--- src/rtl/pwm_pkg.sv ---
// Shared types and helpers for the multi-channel PWM block.
package pwm_pkg;

  typedef enum logic {
    PWM_EDGE   = 1'b0,
    PWM_CENTER = 1'b1
  } pwm_mode_e;

  // Channel index width; a single channel still needs a 1-bit select port.
  function automatic int ch_w(input int n);
    return (n > 1) ? $clog2(n) : 1;
  endfunction

endpackage

--- src/rtl/pwm_channel.sv ---
// One PWM channel: double-buffered duty, comparator against the shared counter, output flop.
module pwm_channel
  import pwm_pkg::*;
#(
  parameter int WIDTH = 8
) (
  input  logic             clk,
  input  logic             rst_n,
  input  logic             wr,
  input  logic [WIDTH-1:0] wdata,
  input  logic             commit,
  input  logic             run,
  input  logic [WIDTH-1:0] cnt,
  output logic             pulse
);

  localparam logic [WIDTH-1:0] MAX = '1;

  logic [WIDTH-1:0] pending, active, duty;
  logic             hit;

  // On a commit cycle the comparator already sees the value active is about to take.
  assign duty = commit ? pending : active;

  always_comb begin
    hit = 1'b0;
    if (duty == MAX)       hit = 1'b1;
    else if (duty != '0)   hit = (cnt < duty);
  end

  always_ff @(posedge clk or negedge rst_n) begin
    if (!rst_n) begin
      pending <= '0;
      active  <= '0;
      pulse   <= 1'b0;
    end else begin
      if (wr)     pending <= wdata;
      if (commit) active  <= pending;
      pulse <= run & hit;
    end
  end

endmodule

--- src/rtl/pwm_multi.sv ---
// Multi-channel PWM: one shared edge/center-aligned counter driving CHANNELS comparators.
module pwm_multi
  import pwm_pkg::*;
#(
  parameter int WIDTH    = 8,
  parameter int CHANNELS = 4
) (
  input  logic                         clk,
  input  logic                         rst_n,
  input  logic                         enable,
  input  logic                         center_mode,
  input  logic                         duty_valid,
  input  logic [ch_w(CHANNELS)-1:0]    duty_ch,
  input  logic [WIDTH-1:0]             duty_data,
  output logic                         duty_ready,
  output logic                         period_start,
  output logic [CHANNELS-1:0]          pulse
);

  localparam int               CW  = ch_w(CHANNELS);
  localparam logic [WIDTH-1:0] MAX = '1;
  localparam logic [WIDTH-1:0] ONE = {{(WIDTH-1){1'b0}}, 1'b1};

  logic [WIDTH-1:0] cnt;
  logic             dir_up, en_q, rise, boundary, wr_ok;
  pwm_mode_e        mode_q, mode_eff;

  assign rise     = enable & ~en_q;
  assign mode_eff = rise ? pwm_mode_e'(center_mode) : mode_q;
  // cnt is parked at 0 while stopped, so the enable rise is itself a boundary.
  assign boundary = enable && (cnt == '0);
  assign wr_ok    = duty_valid && duty_ready;

  always_ff @(posedge clk or negedge rst_n) begin
    if (!rst_n) begin
      cnt          <= '0;
      dir_up       <= 1'b1;
      en_q         <= 1'b0;
      mode_q       <= PWM_EDGE;
      period_start <= 1'b0;
      duty_ready   <= 1'b0;
    end else begin
      en_q         <= enable;
      period_start <= boundary;
      duty_ready   <= 1'b1;
      if (rise) mode_q <= mode_eff;
      if (!enable) begin
        cnt    <= '0;
        dir_up <= 1'b1;
      end else if (mode_eff == PWM_EDGE) begin
        cnt <= cnt + ONE;
      end else if (dir_up) begin
        if (cnt == MAX) begin
          cnt    <= cnt - ONE;
          dir_up <= 1'b0;
        end else begin
          cnt <= cnt + ONE;
        end
      end else begin
        // Turn around on the way into 0 so the bottom is not repeated.
        cnt <= cnt - ONE;
        if (cnt == ONE) dir_up <= 1'b1;
      end
    end
  end

  for (genvar i = 0; i < CHANNELS; i++) begin : g_ch
    pwm_channel #(.WIDTH(WIDTH)) u_ch (
      .clk    (clk),
      .rst_n  (rst_n),
      .wr     (wr_ok && (duty_ch == CW'(i))),
      .wdata  (duty_data),
      .commit (boundary),
      .run    (enable),
      .cnt    (cnt),
      .pulse  (pulse[i])
    );
  end

endmodule

--- config.mk ---
export PLATFORM = asap7
export DESIGN_NAME = pwm_multi
export DESIGN_NICKNAME = d
export VERILOG_FILES = /design/src/rtl/pwm_pkg.sv /design/src/rtl/pwm_channel.sv /design/src/rtl/pwm_multi.sv
export SDC_FILE = /design/constraint.sdc
export NUM_CORES = 1
export LEC_CHECK = 0
export BUFFER_PORTS_ARGS = -buffer_cell BUFx2_ASAP7_75t_R
export CORE_MARGIN = 1
export CORE_UTILIZATION = 55
export CORNER = BC
export CTS_CLUSTER_SIZE = 14
export DETAILED_ROUTE_END_ITERATION = 8
export PLACE_DENSITY = 0.74
export SETUP_SLACK_MARGIN = 50.0
export SLEW_MARGIN = 10
export SYNTH_ARGS = -nofsm -noshare
export SYNTH_HDL_FRONTEND = slang
export SYNTH_SLANG_ARGS = --single-unit
--- constraint.sdc ---
# times in ps, capacitances in fF
create_clock -name clk -period 232 [get_ports clk]
set_input_delay 46.4 -clock clk [delete_from_list [all_inputs] [get_ports clk]]
set_output_delay 46.4 -clock clk [all_outputs]
set_load 3 [all_outputs]
--- asap7_excerpts/config.mk ---
# Excerpt of asap7/config.mk
# The design's config.mk overrides what is set with ?=.
export DONT_USE_CELLS          = *x1p*_ASAP7* *xp*_ASAP7*
export DONT_USE_CELLS          += SDF* ICG*
export IO_PLACER_H             ?= M4
export IO_PLACER_V             ?= M5
export PLACE_DENSITY ?= 0.60
export MIN_ROUTING_LAYER       ?= M2
export MIN_CLK_ROUTING_LAYER   ?= M4
export MAX_ROUTING_LAYER       ?= M7
--- asap7_excerpts/tech.lef ---
# Excerpt of asap7/lef/asap7_tech_1x_201209.lef
LAYER M1
  TYPE ROUTING ;
  DIRECTION VERTICAL ;
  PITCH 0.036 ;
  WIDTH 0.018 ;
END M1
LAYER M2
  TYPE ROUTING ;
  DIRECTION HORIZONTAL ;
  WIDTH 0.018 ;
  PITCH 0.045 0.036 ;
END M2
LAYER M3
  TYPE ROUTING ;
  DIRECTION VERTICAL ;
  PITCH 0.036 ;
  WIDTH 0.018 ;
END M3
LAYER M4
  TYPE ROUTING ;
  DIRECTION HORIZONTAL ;
  PITCH 0.048 ;
  WIDTH 0.024 ;
END M4
LAYER M5
  TYPE ROUTING ;
  DIRECTION VERTICAL ;
  PITCH 0.048 ;
  WIDTH 0.024 ;
END M5
LAYER M6
  TYPE ROUTING ;
  DIRECTION HORIZONTAL ;
  PITCH 0.064 ;
  WIDTH 0.032 ;
END M6
LAYER M7
  TYPE ROUTING ;
  DIRECTION VERTICAL ;
  PITCH 0.064 ;
  WIDTH 0.032 ;
  TYPE ROUTING ;
  DIRECTION VERTICAL ;
END M7
# Excerpt of asap7/lef/asap7sc7p5t_28_R_1x_220121a.lef
SITE asap7sc7p5t
  CLASS CORE ;
  SIZE 0.054 BY 0.270 ;
END asap7sc7p5t
--- asap7_excerpts/setRC.tcl ---
# Excerpt of asap7/setRC.tcl
# kohm/um and fF/um, for estimates until the routed wires are extracted.
set_layer_rc -layer M2 -resistance 4.62311E-02 -capacitance 1.84542E-01
set_layer_rc -layer M3 -resistance 3.63251E-02 -capacitance 1.53955E-01
set_layer_rc -layer M4 -resistance 2.03083E-02 -capacitance 1.89434E-01
set_layer_rc -layer M5 -resistance 1.93005E-02 -capacitance 1.71593E-01
set_layer_rc -layer M6 -resistance 1.18619E-02 -capacitance 1.76146E-01
set_layer_rc -layer M7 -resistance 1.25311E-02 -capacitance 1.47030E-01
set_wire_rc -signal -resistance 3.23151E-02 -capacitance 1.73323E-01
set_wire_rc -clock -resistance 5.13971E-02 -capacitance 1.44549E-01
--- asap7_excerpts/cells.lib ---
/* Excerpt of the cell library that the flow read, with its values unchanged. Cells: for some kinds
   of gate, the type with the most total area after synthesis of run 1. Some cells of the worst
   setup path after layout of run 1 are included. Some of that path's arcs have their delay table,
   in full. Of an arc's conditions, only those that set its delay on the path are kept. Units and
   nominal conditions, the same in each file, are given once. Other cells, attributes and tables are
   omitted. */
/* asap7/lib/NLDM/asap7sc7p5t_AO_RVT_FF_nldm_211120.lib.gz */
library (asap7sc7p5t_AO_RVT_FF_nldm_211120) {
  delay_model : table_lookup;
  capacitive_load_unit (1,ff);
  leakage_power_unit : "1pW";
  time_unit : "1ps";
  voltage_unit : "1V";
  input_threshold_pct_fall : 50;
  input_threshold_pct_rise : 50;
  nom_temperature : 0;
  nom_voltage : 0.77;
  output_threshold_pct_fall : 50;
  output_threshold_pct_rise : 50;
  slew_lower_threshold_pct_fall : 10;
  slew_lower_threshold_pct_rise : 10;
  slew_upper_threshold_pct_fall : 90;
  slew_upper_threshold_pct_rise : 90;
  operating_conditions (PVT_0P77V_0C) {
    process : 1;
    temperature : 0;
    voltage : 0.77;
  }
  lu_table_template (delay_template_7x7_x1) {
    variable_1 : input_net_transition;
    variable_2 : total_output_net_capacitance;
  }
  cell (AO221x1_ASAP7_75t_R) {
    area : 0.1458;
    pin (Y) {
      direction : output;
      function : "(A1 * A2) + (B1 * B2) + (C)";
      timing () {
        related_pin : "C";
        timing_sense : positive_unate;
        timing_type : combinational;
        when : "(A1 * !A2 * B1 * !B2)";
        cell_fall (delay_template_7x7_x1) {
          index_1 ("5, 10, 20, 40, 80, 160, 320");
          index_2 ("0.72, 1.44, 2.88, 5.76, 11.52, 23.04, 46.08");
          values ( \
            "20.9785, 23.5442, 27.8095, 35.2134, 48.896, 75.6456, 128.899", \
            "22.1031, 24.6781, 28.9409, 36.3468, 50.0355, 76.7738, 130.036", \
            "24.3661, 26.9338, 31.2034, 38.6154, 52.3054, 79.046, 132.306", \
            "28.2095, 30.8302, 35.1951, 42.6487, 56.3436, 83.0767, 136.345", \
            "34.0068, 36.7538, 41.2167, 48.8218, 62.7163, 89.6263, 142.861", \
            "42.6049, 45.5528, 50.1804, 57.9306, 71.8951, 98.8605, 152.445", \
            "55.3827, 58.6774, 63.7571, 71.9128, 86.1203, 113.055, 166.373" \
          );
        }
      }
    }
    pin (A1) {
      direction : input;
      capacitance : 0.524398;
    }
    pin (A2) {
      direction : input;
      capacitance : 0.490212;
    }
    pin (B1) {
      direction : input;
      capacitance : 0.570435;
    }
    pin (B2) {
      direction : input;
      capacitance : 0.537586;
    }
    pin (C) {
      direction : input;
      capacitance : 0.534412;
    }
  }
  cell (AOI21x1_ASAP7_75t_R) {
    area : 0.11664;
    leakage_power () {
      value : 80.7926;
    }
    pin (Y) {
      direction : output;
      function : "(!A1 * !B) + (!A2 * !B)";
    }
    pin (A1) {
      direction : input;
      capacitance : 1.23979;
    }
    pin (A2) {
      direction : input;
      capacitance : 1.08977;
    }
    pin (B) {
      direction : input;
      capacitance : 1.24162;
    }
  }
}
/* asap7/lib/NLDM/asap7sc7p5t_OA_RVT_FF_nldm_211120.lib.gz */
library (asap7sc7p5t_OA_RVT_FF_nldm_211120) {
  lu_table_template (delay_template_7x7_x1) {
    variable_1 : input_net_transition;
    variable_2 : total_output_net_capacitance;
  }
  cell (OA211x2_ASAP7_75t_R) {
    area : 0.11664;
    pin (Y) {
      direction : output;
      function : "(A1 * B * C) + (A2 * B * C)";
      timing () {
        related_pin : "B";
        timing_sense : positive_unate;
        timing_type : combinational;
        when : "(A1 * A2 * C)";
        cell_fall (delay_template_7x7_x1) {
          index_1 ("5, 10, 20, 40, 80, 160, 320");
          index_2 ("1.44, 2.88, 5.76, 11.52, 23.04, 46.08, 92.16");
          values ( \
            "25.5709, 28.4498, 33.0229, 40.6906, 54.6497, 81.6411, 135.344", \
            "27.1545, 30.0301, 34.6137, 42.2793, 56.2518, 83.2508, 136.919", \
            "30.2822, 33.1619, 37.7473, 45.4664, 59.4371, 86.4662, 140.152", \
            "37.2423, 40.0897, 44.6696, 52.339, 66.1468, 93.1346, 146.809", \
            "48.6831, 51.7503, 56.5542, 64.3494, 78.3568, 105.297, 158.872", \
            "65.2794, 68.6959, 73.9071, 82.1731, 96.3258, 123.216, 176.919", \
            "90.0987, 93.9446, 99.7867, 108.586, 123.282, 150.49, 204.032" \
          );
        }
      }
    }
    pin (A1) {
      direction : input;
      capacitance : 0.541166;
    }
    pin (A2) {
      direction : input;
      capacitance : 0.570419;
    }
    pin (B) {
      direction : input;
      capacitance : 0.437017;
    }
    pin (C) {
      direction : input;
      capacitance : 0.447261;
    }
  }
  cell (OA21x2_ASAP7_75t_R) {
    area : 0.10206;
    leakage_power () {
      value : 118.393;
    }
    pin (Y) {
      direction : output;
      function : "(A1 * B) + (A2 * B)";
    }
    pin (A1) {
      direction : input;
      capacitance : 0.618357;
    }
    pin (A2) {
      direction : input;
      capacitance : 0.64849;
    }
    pin (B) {
      direction : input;
      capacitance : 0.636321;
    }
  }
}
/* asap7/lib/NLDM/asap7sc7p5t_SIMPLE_RVT_FF_nldm_211120.lib.gz */
library (asap7sc7p5t_SIMPLE_RVT_FF_nldm_250407) {
  lu_table_template (delay_template_7x7) {
    variable_1 : input_net_transition;
    variable_2 : total_output_net_capacitance;
  }
  cell (AND5x2_ASAP7_75t_R) {
    area : 0.2916;
    pin (Y) {
      direction : output;
      function : "(A * B * C * D * E)";
      timing () {
        related_pin : "E";
        timing_sense : positive_unate;
        timing_type : combinational;
        cell_rise (delay_template_7x7) {
          index_1 ("5, 10, 20, 40, 80, 160, 320");
          index_2 ("5.76, 11.52, 23.04, 46.08, 92.16, 184.32, 368.64");
          values ( \
            "35.9003, 44.987, 61.1572, 91.8857, 152.695, 274.155, 516.956", \
            "36.7176, 45.8078, 61.9676, 92.703, 153.517, 274.996, 517.848", \
            "37.9501, 47.04, 63.2101, 93.9456, 154.758, 276.242, 519.095", \
            "39.7124, 48.8193, 65.0136, 95.7728, 156.586, 278.061, 520.869", \
            "41.7991, 51.0256, 67.3478, 98.1788, 159.009, 280.44, 523.337", \
            "43.8943, 53.3024, 69.7457, 100.691, 161.687, 283.104, 525.983", \
            "44.7968, 54.7121, 71.6465, 102.9, 163.937, 285.655, 528.368" \
          );
        }
      }
    }
    pin (A) {
      direction : input;
      capacitance : 1.08663;
    }
    pin (B) {
      direction : input;
      capacitance : 1.0386;
    }
    pin (C) {
      direction : input;
      capacitance : 1.07039;
    }
    pin (D) {
      direction : input;
      capacitance : 1.03709;
    }
    pin (E) {
      direction : input;
      capacitance : 1.02537;
    }
  }
  cell (NAND2x1_ASAP7_75t_R) {
    area : 0.08748;
    cell_leakage_power : 73.0228;
    leakage_power () {
      value : 73.0228;
    }
    pin (Y) {
      direction : output;
      function : "(!A) + (!B)";
    }
    pin (A) {
      direction : input;
      capacitance : 1.07898;
    }
    pin (B) {
      direction : input;
      capacitance : 1.08055;
    }
  }
}
/* asap7/lib/NLDM/asap7sc7p5t_SEQ_RVT_FF_nldm_220123.lib */
library (asap7sc7p5t_SEQ_RVT_FF_nldm_220123) {
  cell (DFFASRHQNx1_ASAP7_75t_R) {
    area : 0.37908;
    leakage_power () {
      value : 190.671;
    }
    pin (QN) {
      direction : output;
      function : "IQN";
    }
    pin (CLK) {
      direction : input;
      capacitance : 0.503152;
    }
    pin (D) {
      direction : input;
      capacitance : 0.623429;
    }
    pin (RESETN) {
      direction : input;
      capacitance : 0.802909;
    }
    pin (SETN) {
      direction : input;
      capacitance : 1.16446;
    }
    ff (IQN,IQNN) {
      clear : "!SETN";
      clocked_on : "CLK";
      next_state : "!D";
      preset : "!RESETN";
    }
  }
}
Word level (Yosys, flattened, before mapping)
Index checks and enable logic that the tools add are counted.
- bits in registers: 81
- input bits: 15
- output and inout port bits: 6
- $add $sub $neg: 2
- magnitude comparators: 4
- equal/unequal tests: 10
- muxes and demuxes: 22
- bitwise operators: 6
- reductions and logical operators: 12
- operators with widths (operator ; count):
    two-way mux 8 bit ; 8
    equality test 8 bit (second input constant) ; 5
    less-than comparator 8 bit ; 4
    nonzero test 8 bit ; 4
    two-way mux 1 bit ; 14
    adder 8 x 1 -> 8 bit (second input constant) ; 1
    equality test 8 x 1 -> 1 bit (second input constant) ; 1
    logical NOT 8 bit ; 1
    subtractor 8 x 1 -> 8 bit (second input constant) ; 1
    logical AND 1 bit ; 6
    AND 1 bit ; 5
    equality test 2 bit (second input constant) ; 2
    equality test 2 x 1 -> 1 bit (second input constant) ; 1
    logical NOT 2 bit ; 1
    != test 2 x 1 -> 1 bit (second input constant) ; 1
    NOT 1 bit ; 1

Longest topological paths before layout
Gate-level depths: netlist of run 1.
- word-level depth: 7
- mapped depth: 9
- gate-level depth less buffers: 7

Hierarchy
From an unflattened synthesis of run 1, not the netlist that was laid out.
- cells, all modules: 450
- area total of the unflattened synthesis: 64.065 µm²
- modules (own cells, without submodules) (module ; instances ; cells an instance ; area each (µm²) ; sequential area each (µm²)):
    pwm_channel ; 4 ; 88 ; 12.801 ; 6.444
    pwm_multi ; 1 ; 98 ; 12.860 ; 4.928

Worst setup path after synthesis of run 1
Ideal clock, no wire load.
- path kind: register to register
- start: register cnt[4]
- end: register cnt[3]
- arrival time: 220.0 ps
- slack: -2.6 ps
- stages on the path, launching flop included: 8
- path buffers: 1
- cells stage by stage: DFFASRHQNx1 -> BUFx3 -> OR5x1 -> OR4x1 -> AO21x1 -> AO21x1 -> XNOR2x2 -> AND2x2
- word-level cells in the longest chain between the ends: 5
- ends and longest elaborated chain (what ; RTL line ; text):
    start, declared ; pwm_multi.sv:24 ; logic [WIDTH-1:0] cnt;
    start signal, assigned ; pwm_multi.sv:51 ; cnt <= cnt + ONE;
    start signal, assigned ; pwm_multi.sv:54 ; cnt <= cnt - ONE;
    start signal, assigned ; pwm_multi.sv:57 ; cnt <= cnt + ONE;
    equality test 8 bit ; pwm_multi.sv:53 ; if (cnt == MAX) begin
    two-way mux 8 bit ; pwm_multi.sv:53 ;
    two-way mux 8 bit ; pwm_multi.sv:52 ; end else if (dir_up) begin
    two-way mux 8 bit ; pwm_multi.sv:50 ; end else if (mode_eff == PWM_EDGE) begin
    two-way mux 8 bit ; pwm_multi.sv:47 ; if (!enable) begin
No other way between the ends.
A chain may end at the register's enable or synchronous reset.

Final worst setup path of run 1
- start: register cnt[4]
- end: register g_ch[1].u_ch.pulse
- word-level cells in the longest chain between the ends: 7
- elaborated cells on any way between the ends: 9
- ends and longest elaborated chain (what ; RTL line ; text):
    logical NOT 8 bit ; pwm_multi.sv:31 ; assign boundary = enable && (cnt == '0);
    logical AND 1 bit ; pwm_multi.sv:31 ;
    two-way mux 8 bit ; - ;
    less-than comparator 8 bit / nonzero test 8 bit (equally long branches) ; pwm_channel.sv:28 ; else if (duty != '0) hit = (cnt < duty);
    two-way mux 1 bit ; pwm_channel.sv:28 ;
    two-way mux 1 bit * ; pwm_channel.sv:27 ; if (duty == MAX) hit = 1'b1;
    AND 1 bit * ; pwm_channel.sv:39 ; pulse <= run & hit;
    end signal, assigned ; pwm_channel.sv:39 ;
    end, declared ; pwm_channel.sv:14 ; output logic pulse
Every way passes the cells marked *; elsewhere a longest branch is shown, timed or not.

Use of the excerpt's cells after synthesis of run 1
- instances and area (library cell ; count ; area of all instances (µm²)):
    DFFASRHQNx1 ; 81 ; 30.705
    OA21x2 ; 40 ; 4.082
    NAND2x1 ; 41 ; 3.587
    AOI21x1 ; 26 ; 3.033
    OA211x2 ; 13 ; 1.516
    AO221x1 ; 8 ; 1.166
    AND5x2 ; 1 ; 0.292
    other types (35) ; 273 ; 28.256
    all cells ; 483 ; 72.638

Worst setup path after layout of run 1, arc by arc
Loads are pin plus wire capacitance. Wire resistance can move a delay away from a plain table lookup.
- path kind: register to register
- launch clock arrival: 48.0 ps
- arcs (library cell ; pins ; edges ; wire delay to the input (ps) ; input transition (ps) ; fanout ; output load (fF) ; cell delay (ps)):
    DFFASRHQNx1 ; CLK->QN ; rise->rise ; 0.0 ; 19.2 ; 2 ; 1.74 ; 45.6
    BUFx3 ; A->Y ; rise->rise ; 0.2 ; 20.5 ; 2 ; 1.89 ; 16.4
    AND5x2 ; E->Y ; rise->rise ; 0.1 ; 7.5 ; 4 ; 7.84 ; 38.3
    BUFx12f ; A->Y ; rise->rise ; 2.2 ; 34.1 ; 21 ; 22.49 ; 20.9
    NAND3x1 ; C->Y ; rise->fall ; 5.4 ; 25.1 ; 2 ; 2.50 ; 12.8
    AO31x2 ; A3->Y ; fall->fall ; 0.5 ; 21.7 ; 2 ; 1.64 ; 18.9
    AO221x1 ; C->Y ; fall->fall ; 0.2 ; 7.7 ; 2 ; 1.46 ; 24.2
    OA222x2 ; C1->Y ; fall->fall ; 0.1 ; 12.5 ; 1 ; 0.55 ; 23.4
    OA211x2 ; B->Y ; fall->fall ; 0.0 ; 7.5 ; 1 ; 0.76 ; 25.0
- arrival time: 282.4 ps
- required time: 277.0 ps
- slack: -5.4 ps

==> metrics.txt, run 1 <==
GRT Residual Overflow=0; Startpoint Class=flip-flop; Gate Count Post-Synth=483; final hold viol count=0; Final nets=641; vias in the first global route=4705; Diodes inserted=0; Die H=13.49 um; Longest Clk Path Bufs=2; Slew Limit Fails=0; Syn Area/Cell=0.1504 um^2; Vias=5195; Max VDD drop=7773 uV; RSZ-0062 raised after global routing=true; Synth Register Bits=81; vias per cell=7.266; critical path type=reg -> reg; ys flop type=DFFASRHQNx1; Worst Clk Skew=3.427 ps; H-Tree Level Count=3; drt drc=0; status=complete, but fails checks; worst skew pair latency=49 ps; utilization of the core after routing=66.76%; Cell Pwr Density=19760 mW/mm^2; min-delay worst type=in -> async; xor/xnor share of the synthesized area=2.208%; die width=13.49 um; Final period util=102.3%; WL per Instance=2.213 um; Lkg Pwr=47.64 nW; fraction of the mapped netlist area in simple logic gates=21.18%; Placeable Area=129.8 um^2; CTS clk-pin slew, worst paths=19 ps; first-pass GRT wire length=2517 um; synth unique cells=42; first drt pass iteration count=3; Final setup violation count=5; CP max FO=21; f_max=4212 MHz; Compound-Gate Fraction of Synth Area=26.66%; TritonCTS clock tree=done; GRT Max-Usage Layer=M2; TritonCTS Sinks=81; port bufs=20; Post-DP HPWL=1142 um; CP endpoint kind=flip-flop; Period minus WS final=237.4 ps; Worst slew margin=68.49%; Iteration-0 DRC Markers=119; M2 usage=26.17%; failing checks=setup timing; Num CTS Buffers=9; M3 usage=22.74%; Worst Setup Slack, final=-5.390 ps; Post-Layout Cell Count=715; GRT Total Usage=11.19%; Worst-Margin Slew=100.8 ps; CTS root buffer=BUFx4; post-route ant nets=0; Mapped Area=72.64 um^2; GR Util M4=3.025%; RePlAce Congestion=0.5840; CP required=277 ps; row cnt=42; yosys warns=1; post-placement cell count=679; register area share after synthesis=42.27%; post-synthesis adder-cell area fraction=0.1807%; initial core utilization=55.95%; layout cell share with drive strength beyond 1=35.66%; pin count of the biggest net entering global routing=33; P&R area growth vs syn=19.31%; Ports=21; WL final=1582 um; max_cap viols=0; fraction of registers with async set/reset=100.0%; full die area=182.0 um^2; Worst Path Arrival=282 ps; combinational family with the most area after synthesis=compound AO/OA/AOI/OAI gates
-- report_power, final --
part	total (mW)	leakage, nW	switching (mW)	internal (mW)
combinational	0.586	36.2	0.278	0.308
clock	0.381	1.58	0.198	0.182
sequential	0.746	9.90	0.131	0.615
-- cell usage after synthesis (12+ instances only) --
| cell | n | area share (%) |
|---|---|---|
| AND2x2 | 25 | 3.0 |
| AND3x1 | 23 | 2.8 |
| AO21x1 | 23 | 2.8 |
| AOI211x1 | 12 | 2.9 |
| AOI21x1 | 26 | 4.2 |
| BUFx2 | 23 | 2.3 |
| DFFASRHQNx1 | 81 | 42 |
| INVx1 | 39 | 2.3 |
| NAND2x1 | 41 | 4.9 |
| NOR2x1 | 18 | 2.2 |
| OA211x2 | 13 | 2.1 |
| OA21x2 | 40 | 5.6 |
-- through the flow --
step                      instance area (um^2)  TNS (ps)  total power, mW  setup WS (ps)  hold WS (ps)
final                                    86.66    -21.04            1.713         -5.390         5.286
after detailed placement                 81.63    -3.691            1.304         -3.691         44.23
after global routing                     86.66    -42.59            1.762         -9.960         5.105
after floorplan                          76.72    -3.695            1.208         -1.899         20.61
after global placement                   81.63    -1.356            1.296         -1.356         43.89
after CTS                                85.47    -3.840            1.698         -2.253         6.154
-- layout make-up --
| type | count | area (um^2) |
|---|---|---|
| fillers | 674 | 43.16 |
| repair buffers | 91 | 9.171 |
| well taps | 84 | 2.449 |
| multi-input cells | 321 | 36.81 |
| clock buffers | 12 | 1.560 |
| clock inverters | 4 | 0.5832 |
| inverters | 40 | 1.793 |
| tie cells | 82 | 3.587 |
| flip-flops and latches | 81 | 30.71 |
-- worst paths after layout --
kind                                                  start                             endpoint  slack [ps]  cells past startpoint
max in group asynchronous                             rst_n  g_ch[2].u_ch.pending[0]$_DFFE_PN0P_         157                      2
hold reg to reg            g_ch[2].u_ch.active[4]$_DFF_PN0_     g_ch[2].u_ch.active[4]$_DFF_PN0_          44                      1
hold / removal                                        rst_n                   mode_q$_DFFE_PN0P_           5                      1
min in group clk                               duty_data[4]  g_ch[3].u_ch.pending[4]$_DFFE_PN0P_          13                      2
setup reg to reg                           cnt[4]$_DFF_PN0_         g_ch[1].u_ch.pulse$_DFF_PN0_          -5                      8
setup / recovery                           cnt[4]$_DFF_PN0_         g_ch[1].u_ch.pulse$_DFF_PN0_          -5                      8
-- flip-flops by register name (all words and copies together) (netlist names), 4 cells and up --
name,cells
g_ch.u_ch.pulse,4
cnt,8
g_ch.u_ch.pending,32
g_ch.u_ch.active,32
-- cell usage in the layout, fill, tap and decap left out, drive strengths merged --
master,count
OA21,40
AOI221,6
BUF,103
AO211,3
TIEHI,82
AO22,5
CKINVDC,1
NAND3,9
OR3,3
AO221,8
NOR2,19
AO33,2
AOI211,12
INV,43
NAND2,41
OR2,5
XOR2,1
OAI21,6
XNOR2,9
AO21,23
OA211,13
OA22,2
OA31,1
OA222,1
AND5,5
MAJ,1
AND4,5
AND2,25
NOR3,3
AOI21,26
DFFASRHQN,81
AO31,2
OR5,7
AND3,24
OR4,9
AOI22,5
-- metal layers --
metal,routed length (um),part of all wire [%],vias up
M7,0,0,-
M1,-,-,1914
M6,0,0,0
M5,28,1.8,0
M4,182,12,27
M3,810,51,360
M2,561,35,2894
-- what timing repair did --
| action | in CTS | in global routing |
|---|---|---|
| setup buffers | 9 | 8 |
| endpoints found under the setup margin | 16 | 29 |
| gates resized for setup | 14 | 16 |
| hold buffers | 0 | 0 |
| pin swaps | 8 | 9 |
| gates cloned | 3 | 0 |
-- worst max-delay path, stage by stage (launching register included) --
cell and delay [ps]:
DFFASRHQNx1 46, BUFx3 16, AND5x2 38, BUFx12f 21
NAND3x1 13, AO31x2 19, AO221x1 24, OA222x2 23
OA211x2 25
-- cell families after synthesis --
logic type	after synthesis
flops	81
compound gates	155
buf+inv	80
fa+ha+maj	1
simple gates	155
other cells	1
xor+xnor	10
No activity file was read; power rests on OpenSTA's default activity.
==> run 2, diff against run 1 <==
--- a/config.mk
+++ b/config.mk
@@ -12,7 +12,6 @@
 export CTS_CLUSTER_SIZE = 14
 export DETAILED_ROUTE_END_ITERATION = 8
 export PLACE_DENSITY = 0.74
-export SETUP_SLACK_MARGIN = 50.0
 export SLEW_MARGIN = 10
 export SYNTH_ARGS = -nofsm -noshare
 export SYNTH_HDL_FRONTEND = slang
==> metrics.txt, run 2 (synthesized netlist as in run 1, its figures left out) <==
Hold Slack=5.874 ps (+0.5888 ps); Placeable Area=129.8 um^2 (unchanged); first drt pass iteration count=4 (+1); utilization of the core after routing=64.09% (-2.7 points); die width=13.49 um (unchanged); CTS clk-pin slew, worst paths=22 ps (+2 ps); GRT Residual Overflow=0 (unchanged); CTS Hold Buffers Added=0 (unchanged); most frequent cells in the layout=TIEHIx1 (82), DFFASRHQNx1 (81), BUFx3 (42); Worst-Margin Slew=105.1 ps (+4.316 ps); worst skew pair latency=50 ps (about the same); Iteration-0 DRC Markers=97 (-18%); Placement Cell Area=80.88 um^2 (-0.93%); M3 usage=21.39% (-1.3 points); Worst Clk Skew=4.029 ps (+0.6019 ps); Slew Limit Fails=0 (unchanged); overall power=1.637 mW (-4.4%); biggest regs=g_ch.u_ch.active x32, g_ch.u_ch.pending x32, cnt x8; final hold viol count=0 (unchanged); Final setup violation count=1 (-4); H-Tree Level Count=3 (unchanged); drt drc=0 (unchanged); RSZ-0062 raised after global routing=true; M2 usage=25.84% (-0.33 points); GRT Max-Usage Layer=M2; row cnt=42 (unchanged); Final Cell Area=83.21 um^2 (-4.0%); worst reg2reg endpoint=g_ch[1].u_ch.pulse$_DFF_PN0_; full die area=182.0 um^2 (unchanged); Post-DP HPWL=1097 um (-4.0%); Final nets=622 (-3.0%); CTS root buffer=BUFx4; P&R area growth vs syn=14.55%; GR Util M4=1.987% (-1.0 points); port bufs=20 (unchanged); first-pass GRT wire length=2399 um (-4.7%); Max VDD drop=7687 uV (-1.1%); Worst Path Arrival=272 ps (-10 ps); CP required=268 ps (-9 ps); vias in the first global route=4559 (-3.1%); Worst Setup Slack, final=-4.624 ps (+0.7659 ps); vias per cell=7.464 (+2.7%); min-delay worst type=in -> async; WL final=1543 um (-2.5%); Fillers=691 (+2.5%); Die H=13.49 um (unchanged); layout cell share with drive strength beyond 1=32.84% (-2.8 points); WL M3=773 um (-4.6%); Period minus WS final=236.6 ps (-0.7659 ps); r2r worst-path depth=8 (unchanged); Vias=5195 (unchanged); register area=30.71 um^2 (unchanged); GRT Total Usage=10.60% (-0.59 points); WL per Instance=2.217 um (+0.20%); routed wl M4=142 um (-22%); setup TNS=-4.624 ps (+16.41 ps); TritonCTS clock tree=done; Worst slew margin=67.14% (-1.3 points); Ports=21 (unchanged); max_cap viols=0 (unchanged); worst reg2reg setup slack=-5 ps (about the same); CP max FO=16 (-24%); failing checks=setup timing; Multi-input gate area=36.49 um^2 (-0.87%); reg-to-reg startpoint=cnt[4]$_DFF_PN0_; Longest Clk Path Bufs=2 (unchanged); status=complete, but fails checks; Final period util=102.0% (-0.33 points); critical path type=reg -> reg; CP endpoint kind=flip-flop; Startpoint Class=flip-flop; Lkg Pwr=43.62 nW (-8.4%); Diodes inserted=0 (unchanged); initial core utilization=55.95% (unchanged); pin count of the biggest net entering global routing=56 (+70%); M2 wire length=601 um (+7.1%); Cell Pwr Density=19670 mW/mm^2 (-0.46%); most common cell after layout, fill and taps aside=TIEHIx1; TritonCTS Sinks=81 (unchanged); RePlAce Congestion=0.5884 (+0.75%); Num CTS Buffers=9 (unchanged); post-route ant nets=0 (unchanged); f_max=4226 MHz (+0.32%)
==> run 2: critical path, cell delays in order, from the launching register on <==
cell and delay, ps:
DFFASRHQNx1 45, BUFx3 16, AND5x2 35, BUFx6f 20, AO21x1 21, AO31x2 18, AO221x1 17, OA222x2 25
OA211x2 19
==> run 2: layout make-up <==
cell class / instances / share of cell area, %
Tap cell: 84 / 2.944
Tie cell: 82 / 4.310
Clock inverter: 6 / 0.6834
Timing Repair Buffer: 72 / 7.832
Sequential cell: 81 / 36.90
Multi-Input combinational cell: 321 / 43.86
Clock buffer: 10 / 1.314
Inverter: 40 / 2.155
==> run 2: worst max-delay path by stage <==
stage	start	endpoint	cells after the start
after CTS	cnt[4]$_DFF_PN0_	g_ch[1].u_ch.pulse$_DFF_PN0_	8
after global routing	cnt[4]$_DFF_PN0_	g_ch[1].u_ch.pulse$_DFF_PN0_	8
after global placement	enable	g_ch[0].u_ch.pulse$_DFF_PN0_	8
after detailed placement	cnt[1]$_DFF_PN0_	g_ch[1].u_ch.pulse$_DFF_PN0_	7
final	cnt[4]$_DFF_PN0_	g_ch[1].u_ch.pulse$_DFF_PN0_	8
after floorplan	cnt[4]$_DFF_PN0_	cnt[3]$_DFF_PN0_	7
==> run 2: repair_timing <==
action,4_1_cts,5_1_grt
gates resized for setup,2,4
gates cloned,1,2
pin swaps,1,2
setup buffers,1,3
endpoints found under the setup margin,2,4
==> run 2: metal layers <==
layer / vias to the layer above / share of wire [%]
M3: 326 / 50
M1: 1876 / -
M2: 2970 / 39
M5: 0 / 1.6
M6: 0 / 0
M4: 23 / 9.2
M7: - / 0
==> run 2: through the flow <==
step           instances  worst slack [ps]
6_report             696            -4.624
2_1_floorplan        564            -2.175
4_1_cts              691           -0.8684
3_3_place_gp         673             2.562
5_1_grt              696            -5.729
3_5_place_dp         673           -0.9408
==> run 2: where the power goes <==
| part | total, mW | switching, mW | internal [mW] |
|---|---|---|---|
| Sequential | 0.743 | 0.129 | 0.615 |
| Combinational | 0.556 | 0.271 | 0.285 |
| Clock | 0.338 | 0.206 | 0.131 |
| Total | 1.64 | 0.606 | 1.03 |
==> run 3, diff against run 2 <==
--- a/config.mk
+++ b/config.mk
@@ -6,12 +6,14 @@
 export NUM_CORES = 1
 export LEC_CHECK = 0
 export BUFFER_PORTS_ARGS = -buffer_cell BUFx2_ASAP7_75t_R
+export CELL_PAD_IN_SITES_DETAIL_PLACEMENT = 2
+export CELL_PAD_IN_SITES_GLOBAL_PLACEMENT = 2
 export CORE_MARGIN = 1
-export CORE_UTILIZATION = 55
+export CORE_UTILIZATION = 40
 export CORNER = BC
 export CTS_CLUSTER_SIZE = 14
 export DETAILED_ROUTE_END_ITERATION = 8
-export PLACE_DENSITY = 0.74
+export PLACE_DENSITY = 0.76
 export SLEW_MARGIN = 10
 export SYNTH_ARGS = -nofsm -noshare
 export SYNTH_HDL_FRONTEND = slang
==> metrics.txt, run 3 (synthesized netlist as in run 1, its figures left out) <==
status=complete, but fails checks; failing checks=setup timing; Period minus WS final=233.2 ps (-3.459 ps); CP max FO=9 (-7); worst reg2reg setup slack=-1 ps (+3 ps); min-delay worst type=in -> async; die width=15.48 um (+15%); Startpoint Class=flip-flop; Vias=5228 (+0.64%); Diodes inserted=0 (unchanged); Worst Clk Skew=4.026 ps (-0.003180 ps); most common cell after layout, fill and taps aside=TIEHIx1; Cell Pwr Density=19400 mW/mm^2 (-1.4%); CP required=268 ps (about the same); setup TNS=-1.166 ps (+3.459 ps); Placeable Area=177.9 um^2 (+37%); Critical path origin=cnt[1]$_DFF_PN0_; Worst Path Arrival=269 ps (-4 ps); TritonCTS Sinks=81 (unchanged); Die H=15.48 um (+15%); f_max=4289 MHz (+1.5%); Num CTS Buffers=9 (unchanged); Setup crit end=g_ch[1].u_ch.pulse$_DFF_PN0_; Worst slew margin=67.07% (-0.070 points); Lkg Pwr=43.77 nW (+0.36%); vias in the first global route=4988 (+9.4%); Fillers=1125 (+63%); vias per cell=7.332 (-1.8%); initial core utilization=40.83% (-15 points); pin count of the biggest net entering global routing=39 (-30%); max_cap viols=0 (unchanged); CTS root buffer=BUFx4; Multi-input gate area=36.49 um^2 (unchanged); full die area=239.5 um^2 (+32%); Worst Setup Slack, final=-1.166 ps (+3.459 ps); Post-DP HPWL=1334 um (+22%); r2r worst-path depth=8 (unchanged); first-pass GRT wire length=2733 um (+14%); TritonCTS clock tree=done; Slew Limit Fails=0 (unchanged); drt drc=0 (unchanged); port bufs=20 (unchanged); WL final=1771 um (+15%); reg-to-reg startpoint=cnt[1]$_DFF_PN0_; register area=30.71 um^2 (unchanged); worst reg2reg endpoint=g_ch[1].u_ch.pulse$_DFF_PN0_; worst skew pair latency=50 ps (about the same); critical path type=reg -> reg; Final setup violation count=1 (unchanged); overall power=1.628 mW (-0.56%); Max VDD drop=4164 uV (-46%); RSZ-0062 raised after global routing=true; final hold viol count=0 (unchanged); post-route ant nets=0 (unchanged); GRT Residual Overflow=0 (unchanged); WL per Instance=2.484 um (+12%); P&R area growth vs syn=15.50%; Final nets=625 (+0.48%); Ports=21 (unchanged); most frequent cells in the layout=TIEHIx1 (82), DFFASRHQNx1 (81), BUFx3 (43); Longest Clk Path Bufs=2 (unchanged); RePlAce Congestion=0.5604 (-4.8%); Final period util=100.5% (-1.5 points); H-Tree Level Count=3 (unchanged); row cnt=49 (+17%); GRT Total Usage=9.094% (-1.5 points); Iteration-0 DRC Markers=143 (+47%); first drt pass iteration count=3 (-1); Worst-Margin Slew=105.4 ps (+0.2238 ps); layout cell share with drive strength beyond 1=33.17% (+0.33 points); CP endpoint kind=flip-flop; biggest regs=g_ch.u_ch.active x32, g_ch.u_ch.pending x32, cnt x8; CTS clk-pin slew, worst paths=22 ps (about the same)
## run 3: cell types whose count changed in the layout (fill, tap and decap cells not counted)
cell,change
BUFx4f,+2
BUFx2,-1
BUFx3,+1
BUFx6f,+1
BUFx8,-1
INVx3,+1
INVx4,+1
INVx5,-1
## run 3: layout make-up
class	count	area share [%]
timing repair buffer	75	8.238
multi-input combinational	321	43.50
clock inverter	7	0.7647
inverter	40	2.120
tie	82	4.275
clock buffer	9	1.095
tap	98	3.406
sequential	81	36.60
## run 3: metal layers
metal  track usage (%)  part of all wire, %  up-vias  wire (um)
M5               1.932                  1.1        0         20
M3               18.74                   51      190        899
M2               21.95                   42     3135        752
M6                   0                    0        0          0
M4               1.549                  5.6       21         99
M7                   0                    0        -          0
M1                   -                    -     1882          -
## run 3: worst min-delay path by stage
stage | start | to | slack [ps] | cells after the start
finish | rst_n | cnt[2]$_DFF_PN0_ | 2 | 1
global route | rst_n | cnt[2]$_DFF_PN0_ | -0.07 | 1
CTS | rst_n | cnt[2]$_DFF_PN0_ | 0.8 | 1
detailed placement | g_ch[2].u_ch.active[4]$_DFF_PN0_ | g_ch[2].u_ch.active[4]$_DFF_PN0_ | 43 | 1
global placement | g_ch[2].u_ch.active[4]$_DFF_PN0_ | g_ch[2].u_ch.active[4]$_DFF_PN0_ | 43 | 1
floorplan | rst_n | dir_up$_DFFE_PN1P_ | 21 | 0
## run 3: worst max-delay path, stage by stage (launching register included)
cell and delay, ps:
DFFASRHQNx1 45, AND4x2 35, BUFx6f 19, BUFx6f 17, AO21x1 17, AO31x2 18, AO221x1 17, OA222x2 25
OA211x2 19
## run 3: where the power goes
group	switching [mW]	internal, mW	total (mW)
combinational	0.272	0.283	0.555
clock	0.213	0.114	0.327
sequential	0.131	0.614	0.746
total	0.616	1.01	1.63
## run 3: timing repair
action / in CTS / in global routing
endpoints found under the setup margin: 2 / 6
pin swaps: 1 / 0
setup buffers: 0 / 6
hold buffers: 0 / 0
resized for setup: 1 / 1
## run 3: through the flow
step           utilization (%)  area, um^2  worst slack (ps)  hold slack [ps]  std cells
2_1_floorplan                -       76.22            -2.175            20.61        564
3_3_place_gp             45.96       81.75            0.4822            42.71        691
3_5_place_dp             45.96       81.75           -0.5329            42.98        691
4_1_cts                  46.85       83.34           -0.9494           0.7620        707
5_1_grt                  47.16       83.89            -5.430         -0.07076        713
6_report                 47.16       83.89            -1.166            1.731        713
